==> src/rtl/cmd_pkg.sv <==
// Shared definitions for the stopwatch command arbiter: command codes,
// accepted ASCII bytes, arbiter FSM states and grant-source codes.
package cmd_pkg;

  typedef enum logic [1:0] {
    CMD_NONE     = 2'd0,
    CMD_RUN_STOP = 2'd1,
    CMD_CLEAR    = 2'd2,
    CMD_MODE     = 2'd3
  } cmd_e;

  typedef enum logic [1:0] {
    ST_IDLE  = 2'd0,
    ST_GRANT = 2'd1,
    ST_HOLD  = 2'd2
  } state_e;

  localparam logic SRC_BTN  = 1'b0;
  localparam logic SRC_UART = 1'b1;

  localparam logic [7:0] ASCII_R_UP = 8'h52;
  localparam logic [7:0] ASCII_R_LO = 8'h72;
  localparam logic [7:0] ASCII_C_UP = 8'h43;
  localparam logic [7:0] ASCII_C_LO = 8'h63;
  localparam logic [7:0] ASCII_M_UP = 8'h4D;
  localparam logic [7:0] ASCII_M_LO = 8'h6D;

endpackage

==> src/rtl/ascii_cmd_decode.sv <==
// Maps one received UART byte to a stopwatch command code; upper and
// lower case letters are equivalent, anything else decodes as CMD_NONE.
module ascii_cmd_decode
  import cmd_pkg::*;
(
  input  logic [7:0] data,
  output logic [1:0] cmd,
  output logic       valid
);

  // Byte-to-command lookup.
  always_comb begin
    // NOTE: every output gets a default first so no path through the block
    // leaves it unassigned, which would otherwise infer a latch.
    cmd = CMD_NONE;
    case (data)
      ASCII_R_UP, ASCII_R_LO: cmd = CMD_RUN_STOP;
      ASCII_C_UP, ASCII_C_LO: cmd = CMD_CLEAR;
      ASCII_M_UP, ASCII_M_LO: cmd = CMD_MODE;
      default:                cmd = CMD_NONE;
    endcase
    valid = (cmd != CMD_NONE);
  end

endmodule

==> src/rtl/cmd_arbiter.sv <==
// Merges push-button pulses and UART command bytes onto the single
// command port of the stopwatch control FSM. One command is granted at a
// time, sources alternate when both have work, and every grant is followed
// by a hold-off gap. Also owns the display-mode level.
module cmd_arbiter
  import cmd_pkg::*;
#(
  parameter int HOLDOFF_CYC = 100_000
) (
  input  logic       clk,
  input  logic       reset,
  input  logic       btn_run_stop,
  input  logic       btn_clear,
  input  logic       btn_mode,
  input  logic       uart_valid,
  input  logic [7:0] uart_data,
  output logic       uart_ready,
  output logic       o_run_stop,
  output logic       o_clear,
  output logic       o_mode,
  output logic       o_src,
  output logic [7:0] o_drop_cnt
);

  localparam int                CNT_W     = $clog2(HOLDOFF_CYC + 1);
  localparam logic [CNT_W-1:0]  HOLD_LAST = CNT_W'(HOLDOFF_CYC - 1);

  state_e           state;
  cmd_e             sel_cmd;
  logic             sel_src;
  logic             rr_last;
  logic [CNT_W-1:0] hold_cnt;

  logic btn_rs_p, btn_clr_p, btn_mode_p;
  cmd_e uart_cmd;

  logic [1:0] dec_cmd;
  logic       dec_valid;
  logic       uart_accept;

  cmd_e btn_cmd;
  cmd_e pick_cmd;
  logic pick_src;
  logic btn_any, uart_any;

  logic in_grant;
  logic clr_rs_grant, clr_clr_grant, clr_mode_grant, clr_uart_grant;

  ascii_cmd_decode u_decode (
    .data  (uart_data),
    .cmd   (dec_cmd),
    .valid (dec_valid)
  );

  assign uart_ready  = (uart_cmd == CMD_NONE);
  assign uart_accept = uart_valid & uart_ready;

  // The granted request is retired at the end of the single GRANT cycle.
  assign in_grant       = (state == ST_GRANT);
  assign clr_rs_grant   = in_grant && (sel_src == SRC_BTN)  && (sel_cmd == CMD_RUN_STOP);
  assign clr_clr_grant  = in_grant && (sel_src == SRC_BTN)  && (sel_cmd == CMD_CLEAR);
  assign clr_mode_grant = in_grant && (sel_src == SRC_BTN)  && (sel_cmd == CMD_MODE);
  assign clr_uart_grant = in_grant && (sel_src == SRC_UART);

  // Pick the next command: clear > run_stop > mode among buttons, and the
  // source other than the last winner when both sources have work.
  always_comb begin
    btn_cmd = CMD_NONE;
    if (btn_clr_p)       btn_cmd = CMD_CLEAR;
    else if (btn_rs_p)   btn_cmd = CMD_RUN_STOP;
    else if (btn_mode_p) btn_cmd = CMD_MODE;

    btn_any  = (btn_cmd != CMD_NONE);
    uart_any = (uart_cmd != CMD_NONE);

    pick_src = SRC_BTN;
    pick_cmd = btn_cmd;
    if (uart_any && (!btn_any || rr_last == SRC_BTN)) begin
      pick_src = SRC_UART;
      pick_cmd = uart_cmd;
    end
  end

  // Button pending flags: a pulse sets, repeats merge, a grant clears, and a
  // pulse coinciding with its own grant keeps the flag set.
  always_ff @(posedge clk or posedge reset) begin
    if (reset) begin
      btn_rs_p   <= 1'b0;
      btn_clr_p  <= 1'b0;
      btn_mode_p <= 1'b0;
    end else begin
      // NOTE: clocked state uses non-blocking assignments so every register
      // samples the pre-edge values of the others, independent of block order.
      btn_rs_p   <= btn_run_stop | (btn_rs_p   & ~clr_rs_grant);
      btn_clr_p  <= btn_clear    | (btn_clr_p  & ~clr_clr_grant);
      btn_mode_p <= btn_mode     | (btn_mode_p & ~clr_mode_grant);
    end
  end

  // One-entry UART command register plus saturating count of bad bytes.
  always_ff @(posedge clk or posedge reset) begin
    if (reset) begin
      uart_cmd   <= CMD_NONE;
      o_drop_cnt <= 8'd0;
    end else begin
      if (clr_uart_grant) begin
        uart_cmd <= CMD_NONE;
      end else if (uart_accept && dec_valid) begin
        uart_cmd <= cmd_e'(dec_cmd);
      end
      if (uart_accept && !dec_valid && (o_drop_cnt != 8'hFF)) begin
        o_drop_cnt <= o_drop_cnt + 8'd1;
      end
    end
  end

  // Grant sequencer: IDLE latches a command, GRANT issues it for one cycle,
  // HOLD waits out the hold-off gap. Command outputs are registered here.
  always_ff @(posedge clk or posedge reset) begin
    if (reset) begin
      state      <= ST_IDLE;
      sel_cmd    <= CMD_NONE;
      sel_src    <= SRC_BTN;
      rr_last    <= SRC_BTN;
      hold_cnt   <= '0;
      o_src      <= SRC_BTN;
      o_run_stop <= 1'b0;
      o_clear    <= 1'b0;
      o_mode     <= 1'b0;
    end else begin
      o_run_stop <= 1'b0;
      o_clear    <= 1'b0;
      case (state)
        ST_IDLE: begin
          if (btn_any || uart_any) begin
            sel_cmd    <= pick_cmd;
            sel_src    <= pick_src;
            rr_last    <= pick_src;
            o_src      <= pick_src;
            o_run_stop <= (pick_cmd == CMD_RUN_STOP);
            o_clear    <= (pick_cmd == CMD_CLEAR);
            state      <= ST_GRANT;
          end
        end
        ST_GRANT: begin
          if (sel_cmd == CMD_MODE) begin
            o_mode <= ~o_mode;
          end
          hold_cnt <= '0;
          state    <= ST_HOLD;
        end
        ST_HOLD: begin
          if (hold_cnt == HOLD_LAST) begin
            state <= ST_IDLE;
          end else begin
            hold_cnt <= hold_cnt + 1'b1;
          end
        end
        default: state <= ST_IDLE;
      endcase
    end
  end

endmodule

==> config.mk <==
export PLATFORM = ihp-sg13g2
export DESIGN_NAME = cmd_arbiter
export DESIGN_NICKNAME = d
export VERILOG_FILES = /design/src/rtl/cmd_pkg.sv /design/src/rtl/ascii_cmd_decode.sv /design/src/rtl/cmd_arbiter.sv
export SDC_FILE = /design/constraint.sdc
export NUM_CORES = 1
export LEC_CHECK = 0
export ABC_AREA = 1
export BUFFER_PORTS_ARGS = -buffer_cell sg13g2_buf_2
export CAP_MARGIN = 5
export CORE_MARGIN = 30
export CORE_UTILIZATION = 55
export CTS_BUF_LIST = sg13g2_buf_16
export DETAILED_ROUTE_END_ITERATION = 8
export GPL_TIMING_DRIVEN = 0
export PLACE_DENSITY = 0.79
export SETUP_SLACK_MARGIN = 0.05
export SLEW_MARGIN = 20
export SYNTH_ARGS = -nofsm -noshare
export SYNTH_HDL_FRONTEND = slang
export SYNTH_HIERARCHICAL = 1
export SYNTH_SLANG_ARGS = --single-unit
==> constraint.sdc <==
create_clock -name clk -period 2.3 [get_ports clk]
set_clock_uncertainty 0.1 [all_clocks]
set_input_delay 0 -clock clk [delete_from_list [all_inputs] [get_ports clk]]
set_output_delay 0 -clock clk [all_outputs]
set_load 0.005 [all_outputs]
==> impl_metrics.ini, run 1 <==
[timing]
setup_violations = 0
maxSlewViolCount = 0
tightest_slew_ns = 0.2269
layout_min_cycle_time_ns = 1.402
hold_slack_ns = 0.03145
hold_viol = 0
clock.fmax_mhz = 713.4
fanout_violations = 0
slew_headroom_pct = 90.95
min_period_over_period_pct = 60.95
grt_setup_unrepaired = false
tns_ns = 0

[run]
maxCapViolCount = 0

[layout]
final_cell_area_mm2 = 0.004195
drive_gt1_share_pct = 22.39
final_cell_mix = 38 x dfrbpq_1, 33 x nand2_1, 31 x nor2_1
fillers = 267
area_delta_synth_final_pct = 21.88
fin_nets = 282
layout_commonest_cell = dfrbpq_1
antennaDiodeCount = 0
stdcell_count = 268

[floorplanning]
core_area_mm2 = 0.005951
fp-row-count = 20
die_h_um = 139.1
start_util_pct = 57.84
die_width_um = 139.1
tap_cells = 0
die_area_mm2 = 0.01935
ioPinCount = 27

[worst_setup_path]
worstPathRequired_ns = 2.24
arrival_ns = 1.34
path_max_fanout = 8
worstSetupEndpointType = flop
worstSetupPathType = flop to flop
start_kind = flop

[place]
placed_cells = 254
gp_congestion = 0.5108
io_buffers = 25
dp_hpwl_um = 4210
placed_area_mm2 = 0.003727

[route]
wl_per_cell_um = 21.19
drc = 0
via_per_inst = 5.716
drt-pass1-iter-count = 4
antenna_left = 0
wirelength_um = 5678
via_count = 1532
drt_iter0_markers = 75

[global_routing]
grt_start_max_net_pins = 9
antenna_found_initial = 0
grt_overflow_total = 0
grt_pass1_wl_um = 9583
grt_pass1_vias = 1624
grt_use_total_pct = 4.378

[clock_network]
cts_tree = done
cts_buffers = 9
cts.sinks = 38
htreeDepth = 3
clock_path_buffers = 2
clock-root-buffer = buf_16
cts.reportedPaths.clkPinSlew_ns = 0.02
clock_latency_ns = 0.16

[power_and_ir_drop]
ir_worst_vdd_mv = 3.287
power_mw = 1.887
cellPowerDensity_mw_per_mm2 = 449.9
p_leak_nw = 141.9

[yosys]
synth_seq_cells = 38
ys_warn_count = 4
syn_inst = 221
yosysSeqAreaShare_pct = 54.09
ys_types = 24
synth_fp_nets = 235
avgSynthCellArea_um2 = 15.57
netlist_area_mm2 = 0.003442

[hold_path]
hp-class = input port to flop

[outcome]
status = finished, final reports clean
==> cells by family (layout without fill, tap and decap cells) <==
logic type / after synthesis / after routing / synth area share, %
xor gates and xnor gates: 5 / 5 / 2.109
and+or+nand+nor: 121 / 121 / 30.84
DFF: 38 / 38 / 54.09
buffers and inverters: 34 / 81 / 6.326
AOI/OAI and AO/OA: 23 / 23 / 6.642
==> worst max-delay path: stages (launching register included) <==
cell	delay [ns]
dfrbpq_1	0.21
nand2_1	0.09
nor2_1	0.12
nand3_1	0.16
nand2_1	0.11
nand2_2	0.14
nand2_1	0.09
inv_2	0.06
nand2_2	0.04
nor2_2	0.04
nor2_1	0.08
nor3_1	0.05
==> cell usage after synthesis, drive strengths merged <==
master / instances / area (um^2)
nand2: 39 / 304.8
dfrbpq: 38 / 1862
nor2: 35 / 268.5
inv: 33 / 210.5
nor3: 20 / 225.0
a21oi: 14 / 132.5
nor2b: 10 / 90.72
nand3: 6 / 54.43
nand4: 6 / 65.32
o21ai: 6 / 54.43
nand2b: 3 / 27.22
xnor2: 3 / 43.55
a221oi: 2 / 29.03
xor2: 2 / 29.03
a21o: 1 / 12.70
and3: 1 / 12.70
buf: 1 / 7.258
nand3b: 1 / 12.70
==> power breakdown <==
group	internal (mW)	switching (mW)
logic	0.0675	0.0537
clock network	0.570	0.209
registers	0.951	0.0366
total	1.59	0.299
==> cell type report <==
type	count	area (um^2)	share of cell area, %
Inverter	33	210.5	5.017
Clock inverter	2	10.89	0.2595
Sequential cell	38	1862	44.38
Multi-Input combinational cell	149	1363	32.48
Buffer	1	7.258	0.1730
Clock buffer	9	408.2	9.732
Timing Repair Buffer	36	333.9	7.958
==> final timing paths <==
check | startpoint | endpoint | slack [ns] | depth (start not counted)
worst min-delay path | uart_valid | uart_cmd[0]$_DFFE_PP0P_ | 0.03 | 4
worst max-delay path | hold_cnt[0]$_DFFE_PP0P_ | hold_cnt[8]$_DFFE_PP0P_ | 0.90 | 11
min in group asynchronous | reset | hold_cnt[2]$_DFFE_PP0P_ | 0.13 | 3
worst max register to register | hold_cnt[0]$_DFFE_PP0P_ | hold_cnt[8]$_DFFE_PP0P_ | 0.90 | 11
worst min register to register | o_mode$_DFFE_PP0P_ | o_mode$_DFFE_PP0P_ | 0.18 | 1
max in group asynchronous | reset | o_mode$_DFFE_PP0P_ | 1.42 | 5
==> metrics by stage <==
stage	setup slack [ns]	utilization, %
2_1_floorplan	1.140	-
3_3_place_gp	0.9808	61.65
3_5_place_dp	0.9547	62.62
4_1_cts	0.9137	70.49
5_1_grt	0.7698	70.49
6_report	0.8983	70.49
==> flip-flops by register name (all words and copies together), names as in the netlist <==
name,flops
btn_mode_p,1
rr_last,1
uart_cmd,2
o_mode,1
o_drop_cnt,8
hold_cnt,17
btn_clr_p,1
o_clear,1
o_run_stop,1
sel_cmd,2
btn_rs_p,1
state,2
==> per-layer routing <==
layer   wire [um]  track usage, %
Metal2       2923           10.25
Metal3       2677           7.540
Metal4         78               0
Metal5          0               0
==> what timing repair did <==
item | 4_1_cts | 5_1_grt
setup buffers | 0 | 0
gates resized for setup | 0 | 0
endpoints found under the hold margin | 3 | 0
hold buffers | 3 | 0
No activity file was read; power rests on OpenSTA's default activity.
==> run 2: changes to the inputs <==
- clock period: 2.3 -> 1.35 ns (I/O delays scaled with it)
==> run 2 against run 1 <==
  * Combinational power grew 72%
  * Final cell count grew 6.7%
  * Design area grew 4.7%
  * Core utilization grew 3.3 points
  * Sequential share of layout area shrank 1.5 points
  * Maximum frequency grew 10%
  * First-iteration DRC count grew 9.3%
  * Worst hold slack lost 0.0012 ns
  * Worst setup slack lost 0.82 ns
  * Via count grew 8.9%
  * Critical endpoint is now hold_cnt[15]$_DFFE_PP0P_
  * Largest cell class unchanged
==> impl_metrics.ini, run 2 (same netlist as run 1, synthesis figures left out) <==
[route]
drc = 0
drt_iter0_markers = 82
dr_wl_metal3_um = 2723
via_count = 1669
wirelength_um = 6245
antenna_left = 0
via_per_inst = 5.836
metal2_length_um = 3234
wl_metal4_um = 287
drt-pass1-iter-count = 5
wl_per_cell_um = 21.84

[clock_network]
cts_tree = done
clock_path_buffers = 2
clock_latency_ns = 0.16
cts.reportedPaths.clkPinSlew_ns = 0.02
htreeDepth = 3
clock-root-buffer = buf_16
cts.sinks = 38
cts_buffers = 9

[power_and_ir_drop]
p_sw_mw = 0.5178
cellPowerDensity_mw_per_mm2 = 735.6
clockPowerShare_pct = 41.3
p_leak_nw = 135.2
ir_worst_vdd_mv = 7.088
swShare_pct = 16.03
internal_power_mw = 2.712
combPwrFrac_pct = 6.4
seqPwrFrac_pct = 52.3

[global_routing]
grt_overflow_total = 0
grt_pass1_wl_um = 9640
grt_start_max_net_pins = 9
antenna_found_initial = 0
grt_pass1_vias = 1632
grt_use_total_pct = 4.404

[worst_setup_path]
start_kind = flop
cp_top_family = simple AND/OR/NAND/NOR gates
path_max_fanout = 3
crit_chain = nand2_2 -> nor3_2 -> nand2_2 -> inv_2 -> nand3_1 -> a21oi_2 -> nand4_1 -> buf_1 -> nand2_2 -> nor2_1
slowest_stage = dfrbpq_1
worst-path-buf-inv = 2
crit_top_cell = nand2_2
arrival_ns = 1.22
worstPathRequired_ns = 1.29
worstSetupEndpointType = flop
worstSetupPathType = flop to flop
cpPeakStageDelay_ns = 0.19

[place]
placed_cells = 254
dp_hpwl_um = 4210
io_buffers = 25
placed_area_mm2 = 0.003727
gp_congestion = 0.5108

[timing]
fanout_violations = 0
layout_min_cycle_time_ns = 1.273
hold_slack_ns = 0.03022
min_period_over_period_pct = 94.32
hold_viol = 0
grt_setup_unrepaired = true
setup_violations = 0
slew_headroom_pct = 90.78
clock.fmax_mhz = 785.4
tightest_slew_ns = 0.2312
maxSlewViolCount = 0

[floorplanning]
tap_cells = 0
die_h_um = 139.1
core_area_mm2 = 0.005951
die_width_um = 139.1
fp-row-count = 20
ioPinCount = 27
die_area_mm2 = 0.01935
start_util_pct = 57.84

[layout]
drive_gt1_share_pct = 29.37
final_cell_mix = 28 x nand2_1, 27 x nor2_1, 26 x dfrbpq_1, 26 x buf_2
final_cell_area_mm2 = 0.004391
area_delta_synth_final_pct = 27.57
antennaDiodeCount = 0
layout_commonest_cell = nand2_1
largest_reg_flops = 17
fin_nets = 300
stdcell_count = 286
regMostFlops = hold_cnt
top_regs = hold_cnt x17, o_drop_cnt x8

[run]
maxCapViolCount = 0

[outcome]
status = finished, final reports clean

[hold_path]
hp-class = input port to flop
==> run 2: cell type report <==
type                    instances  area [um^2]
fillers                       239         1560
multi-input cells             149         1395
flip-flops and latches         38         1883
repair buffers                 54        473.6
inverters                      33        212.3
plain buffers                   1        7.258
clock buffers                   9        408.2
clock inverters                 2        10.89
==> run 2: through the flow <==
stage	power (mW)	setup WS [ns]	TNS, ns	util, %
after detailed placement	1.902	0.004657	0	62.62
after floorplan	1.774	0.1903	0	-
after global routing	3.324	-0.008578	-0.01546	73.78
after CTS	3.238	0.04537	0	71.25
after global placement	1.886	0.03078	0	61.65
final	3.230	0.07670	0	73.78
==> run 2: final timing paths <==
kind | startpoint | to | slack [ns] | depth (start not counted)
worst max-delay path | hold_cnt[3]$_DFFE_PP0P_ | hold_cnt[15]$_DFFE_PP0P_ | 0.08 | 10
worst min-delay path | uart_valid | uart_cmd[0]$_DFFE_PP0P_ | 0.03 | 4
worst max register to register | hold_cnt[3]$_DFFE_PP0P_ | hold_cnt[15]$_DFFE_PP0P_ | 0.08 | 10
worst min register to register | o_mode$_DFFE_PP0P_ | o_mode$_DFFE_PP0P_ | 0.18 | 1
max in group asynchronous | reset | o_mode$_DFFE_PP0P_ | 0.45 | 5
min in group asynchronous | reset | hold_cnt[2]$_DFFE_PP0P_ | 0.13 | 3
==> run 2: power by group through the flow <==
stage	clock network (mW)	logic [mW]	registers, mW
6_report	1.33	0.208	1.69
5_1_grt	1.39	0.237	1.70
4_1_cts	1.34	0.215	1.68
3_5_place_dp	0	0.210	1.69
3_3_place_gp	0	0.199	1.69
2_1_floorplan	0	0.0941	1.68
==> run 2: layer usage <==
metal	share of wire, %	GRT usage [%]	vias to the layer above
Metal5	0	0	-
Metal4	4.6	0	0
Metal3	44	7.540	51
Metal2	52	10.36	750
Metal1	-	-	868
==> run 2: what timing repair did <==
item,in CTS,in global routing
cloned,0,0
gates resized for setup,1,24
endpoints found under the hold margin,3,0
setup buffers,6,12
hold buffers,3,0
setup endpoints to repair,10,17
pin swaps,1,10
==> run 2: tightest hold or removal path: stages <==
cell and delay, ns:
buf_2 0.06, and3_1 0.09, a21oi_1 0.07, nor2_1 0.04
==> run 3: changes to the inputs <==
- PLACE_DENSITY: 0.79 -> 0.78
- SYNTH_HIERARCHICAL: 1 -> default
==> run 3 against run 2 <==
  * Die area increased by 1.7%
  * Worst setup slack got worse by 0.058 ns
  * Sequential share of layout area decreased by 2.7 points
  * Sequential power increased by 21%
  * Critical endpoint is now hold_cnt[0]$_DFFE_PP0P_
  * Core utilization increased by 0.46 points
  * Sequential cell count unchanged
  * Routed wire length increased by 13%
  * Register-to-register slack got worse by 0.06 ns
==> impl_metrics.ini, run 3 <==
[timing]
min_period_over_period_pct = 98.60
tightest_slew_ns = 0.2399
fanout_violations = 0
hold_viol = 0
setup_violations = 0
layout_min_cycle_time_ns = 1.331
clock.fmax_mhz = 751.3
grt_setup_unrepaired = true
maxSlewViolCount = 0
slew_headroom_pct = 90.43

[clock_network]
clock_latency_ns = 0.16
clock-root-buffer = buf_16
cts.sinks = 38
cts_tree = done
htreeDepth = 3
cts_buffers = 9
cts.reportedPaths.clkPinSlew_ns = 0.02
clock_path_buffers = 2

[worst_setup_path]
r2r_end = hold_cnt[0]$_DFFE_PP0P_
cpPeakStageDelay_ns = 0.17
path_max_fanout = 4
worst-path-buf-inv = 8
crit_start = hold_cnt[11]$_DFFE_PP0P_
worstSetupPathType = flop to flop
rrSetupSlack_ns = 0.02
worstPathRequired_ns = 1.29
r2r_cells = 13
slowest_stage = dfrbpq_1
worstSetupEndpointType = flop
crit_end = hold_cnt[0]$_DFFE_PP0P_
crit_chain = inv_1 -> nand2_1 -> nor3_2 -> nand3_1 -> buf_1 -> buf_1 -> buf_1 -> buf_1 -> buf_1 -> buf_1 -> buf_1 -> a21oi_2 -> a21oi_1
cp.depth = 13
cp_top_family = buffers and inverters
arrival_ns = 1.27
reg2reg_from = hold_cnt[11]$_DFFE_PP0P_
start_kind = flop
crit_top_cell = buf_1

[global_routing]
grt_use_total_pct = 4.712
grt_overflow_total = 0
grt_pass1_wl_um = 10250
grt_start_max_net_pins = 9
antenna_found_initial = 0
grt_pass1_vias = 1683

[power_and_ir_drop]
p_sw_mw = 1.061
p_leak_nw = 139.8
internal_power_mw = 3.405
combPwrFrac_pct = 24.1
seqPwrFrac_pct = 45.8
swShare_pct = 23.75
clockPowerShare_pct = 30.1
ir_worst_vdd_mv = 5.376
power_mw = 4.466
cellPowerDensity_mw_per_mm2 = 951.1

[floorplanning]
fp-row-count = 21
core_area_mm2 = 0.006325
die_area_mm2 = 0.01967
tap_cells = 0
ioPinCount = 27
die_h_um = 140.3
die_width_um = 140.3
start_util_pct = 56.02

[route]
drt_iter0_markers = 93
wirelength_um = 7081
via_per_inst = 5.913
via_count = 1839
drc = 0
wl_per_cell_um = 22.77
drt-pass1-iter-count = 4
antenna_left = 0

[yosys]
synthTopCellsByCount = 44 x nand2_1, 38 x dfrbpq_1, 31 x inv_1
ys_top_cells_by_area = dfrbpq_1 53%, nand2_1 9.0%, o21ai_1 5.9%
synth_flop_cell = dfrbpq_1
synth_fp_nets = 247
yosys.area.top_type = dfrbpq_1
ys_warn_count = 1
ys_types = 24
avgSynthCellArea_um2 = 15.21
synth.top_cell.area_share_pct = 52.53
yosysSeqAreaShare_pct = 52.53
syn_inst = 233
synth_most_common_cell = nand2_1
synth_seq_cells = 38
netlist_area_mm2 = 0.003544

[layout]
area_delta_synth_final_pct = 32.51
fin_util_pct = 74.24
top_regs = hold_cnt x17, o_drop_cnt x8
drive_gt1_share_pct = 26.69
final_cell_mix = 36 x buf_1, 35 x nand2_1, 29 x inv_1
fillers = 275
fin_nets = 325
antennaDiodeCount = 0
layout_commonest_cell = buf_1
regMostFlops = hold_cnt
largest_reg_flops = 17
final_cell_area_mm2 = 0.004696

[run]
maxCapViolCount = 0

[place]
io_buffers = 25
placed_area_mm2 = 0.003843
gp_congestion = 0.5132
dp_hpwl_um = 4720

[hold_path]
hp-class = input port to asynchronous set/reset pin

[outcome]
status = finished, final reports clean
==> run 3: cell types whose count changed after synthesis, moves of 4 or more <==
cell | previous run | this run
o21ai_1 | 6 | 23
inv_1 | 24 | 31
nor3_2 | 6 | 2
nor2b_1 | 10 | 6
xnor2_1 | 3 | 7
nand2b_1 | 3 | 7
inv_4 | 4 | 0
nor3_1 | 14 | 4
nor2_1 | 31 | 14
nand2_1 | 33 | 44
inv_2 | 5 | 1
a21oi_1 | 13 | 8
nand3_1 | 6 | 21
==> run 3: repair_timing <==
action | CTS | global route
endpoints found under the setup margin | 21 | 22
gates resized for setup | 19 | 24
endpoints found under the hold margin | 3 | 0
setup buffers | 11 | 18
hold buffers | 3 | 0
pin swaps | 4 | 11
==> run 3: routing by layer <==
layer / share of wire, % / GRT usage (%) / vias up / wire (um)
Metal2: 55 / 12.54 / 805 / 3872
Metal3: 39 / 6.950 / 76 / 2748
Metal1: - / - / 956 / -
Metal5: 0.042 / 0 / - / 3
Metal4: 6.4 / 0 / 2 / 456
==> run 3: worst reg2reg max path, delay by kind of cell (launching register included) <==
kind / cells / stage delay [ns]
compound gates: 2 / 0.10
buf+inv: 8 / 0.55
flops: 1 / 0.17
simple gates: 3 / 0.30
==> run 3: kinds of logic (layout without fill, tap and decap cells) <==
logic type             count (synthesis)  in the layout  share of synthesized area (%)
AND/OR/NAND/NOR                      115            115                          27.91
flip-flops                            38             38                          52.53
XOR/XNOR                               7              7                          2.867
AO/OA/AOI/OAI                         37             37                          10.19
buffers and inverters                 36            114                          6.503
==> run 3: layout make-up <==
cell class | instances | area [um^2] | area share [%]
Clock inverter | 2 | 10.89 | 0.2318
Multi-Input combinational cell | 159 | 1515 | 32.26
Timing Repair Buffer | 67 | 615.1 | 13.10
Sequential cell | 38 | 1885 | 40.15
Inverter | 32 | 183.3 | 3.903
Buffer | 4 | 78.02 | 1.662
Clock buffer | 9 | 408.2 | 8.694
==> run 3: how the worst min path moves through the flow <==
stage                       from                 endpoint
floorplan              btn_clear      btn_clr_p$_DFF_PP0_
global placement       btn_clear      btn_clr_p$_DFF_PP0_
detailed placement  btn_run_stop       btn_rs_p$_DFF_PP0_
CTS                        reset  hold_cnt[8]$_DFFE_PP0P_
global route               reset  hold_cnt[8]$_DFFE_PP0P_
finish                     reset  hold_cnt[8]$_DFFE_PP0P_
==> run 3: metrics by stage <==
step / setup slack (ns) / setup TNS, ns / hold slack (ns) / cells
detailed placement: -0.1276 / -1.067 / 0.06264 / 268
global route: -0.04662 / -0.1088 / 0.01437 / 311
finish: 0.01895 / 0 / 0.008499 / 311
global placement: 0.01466 / 0 / 0.06177 / 258
floorplan: 0.1952 / 0 / -0.002602 / 233
CTS: 0.05146 / 0 / 0.02673 / 293
==> run 3: power by group through the flow <==
stage	clock, mW	sequential, mW	combinational [mW]
global placement	0	2.04	0.740
finish	1.34	2.05	1.08
global route	1.39	2.07	1.19
CTS	1.36	2.05	0.854
detailed placement	0	2.05	0.794
floorplan	0	2.02	0.508
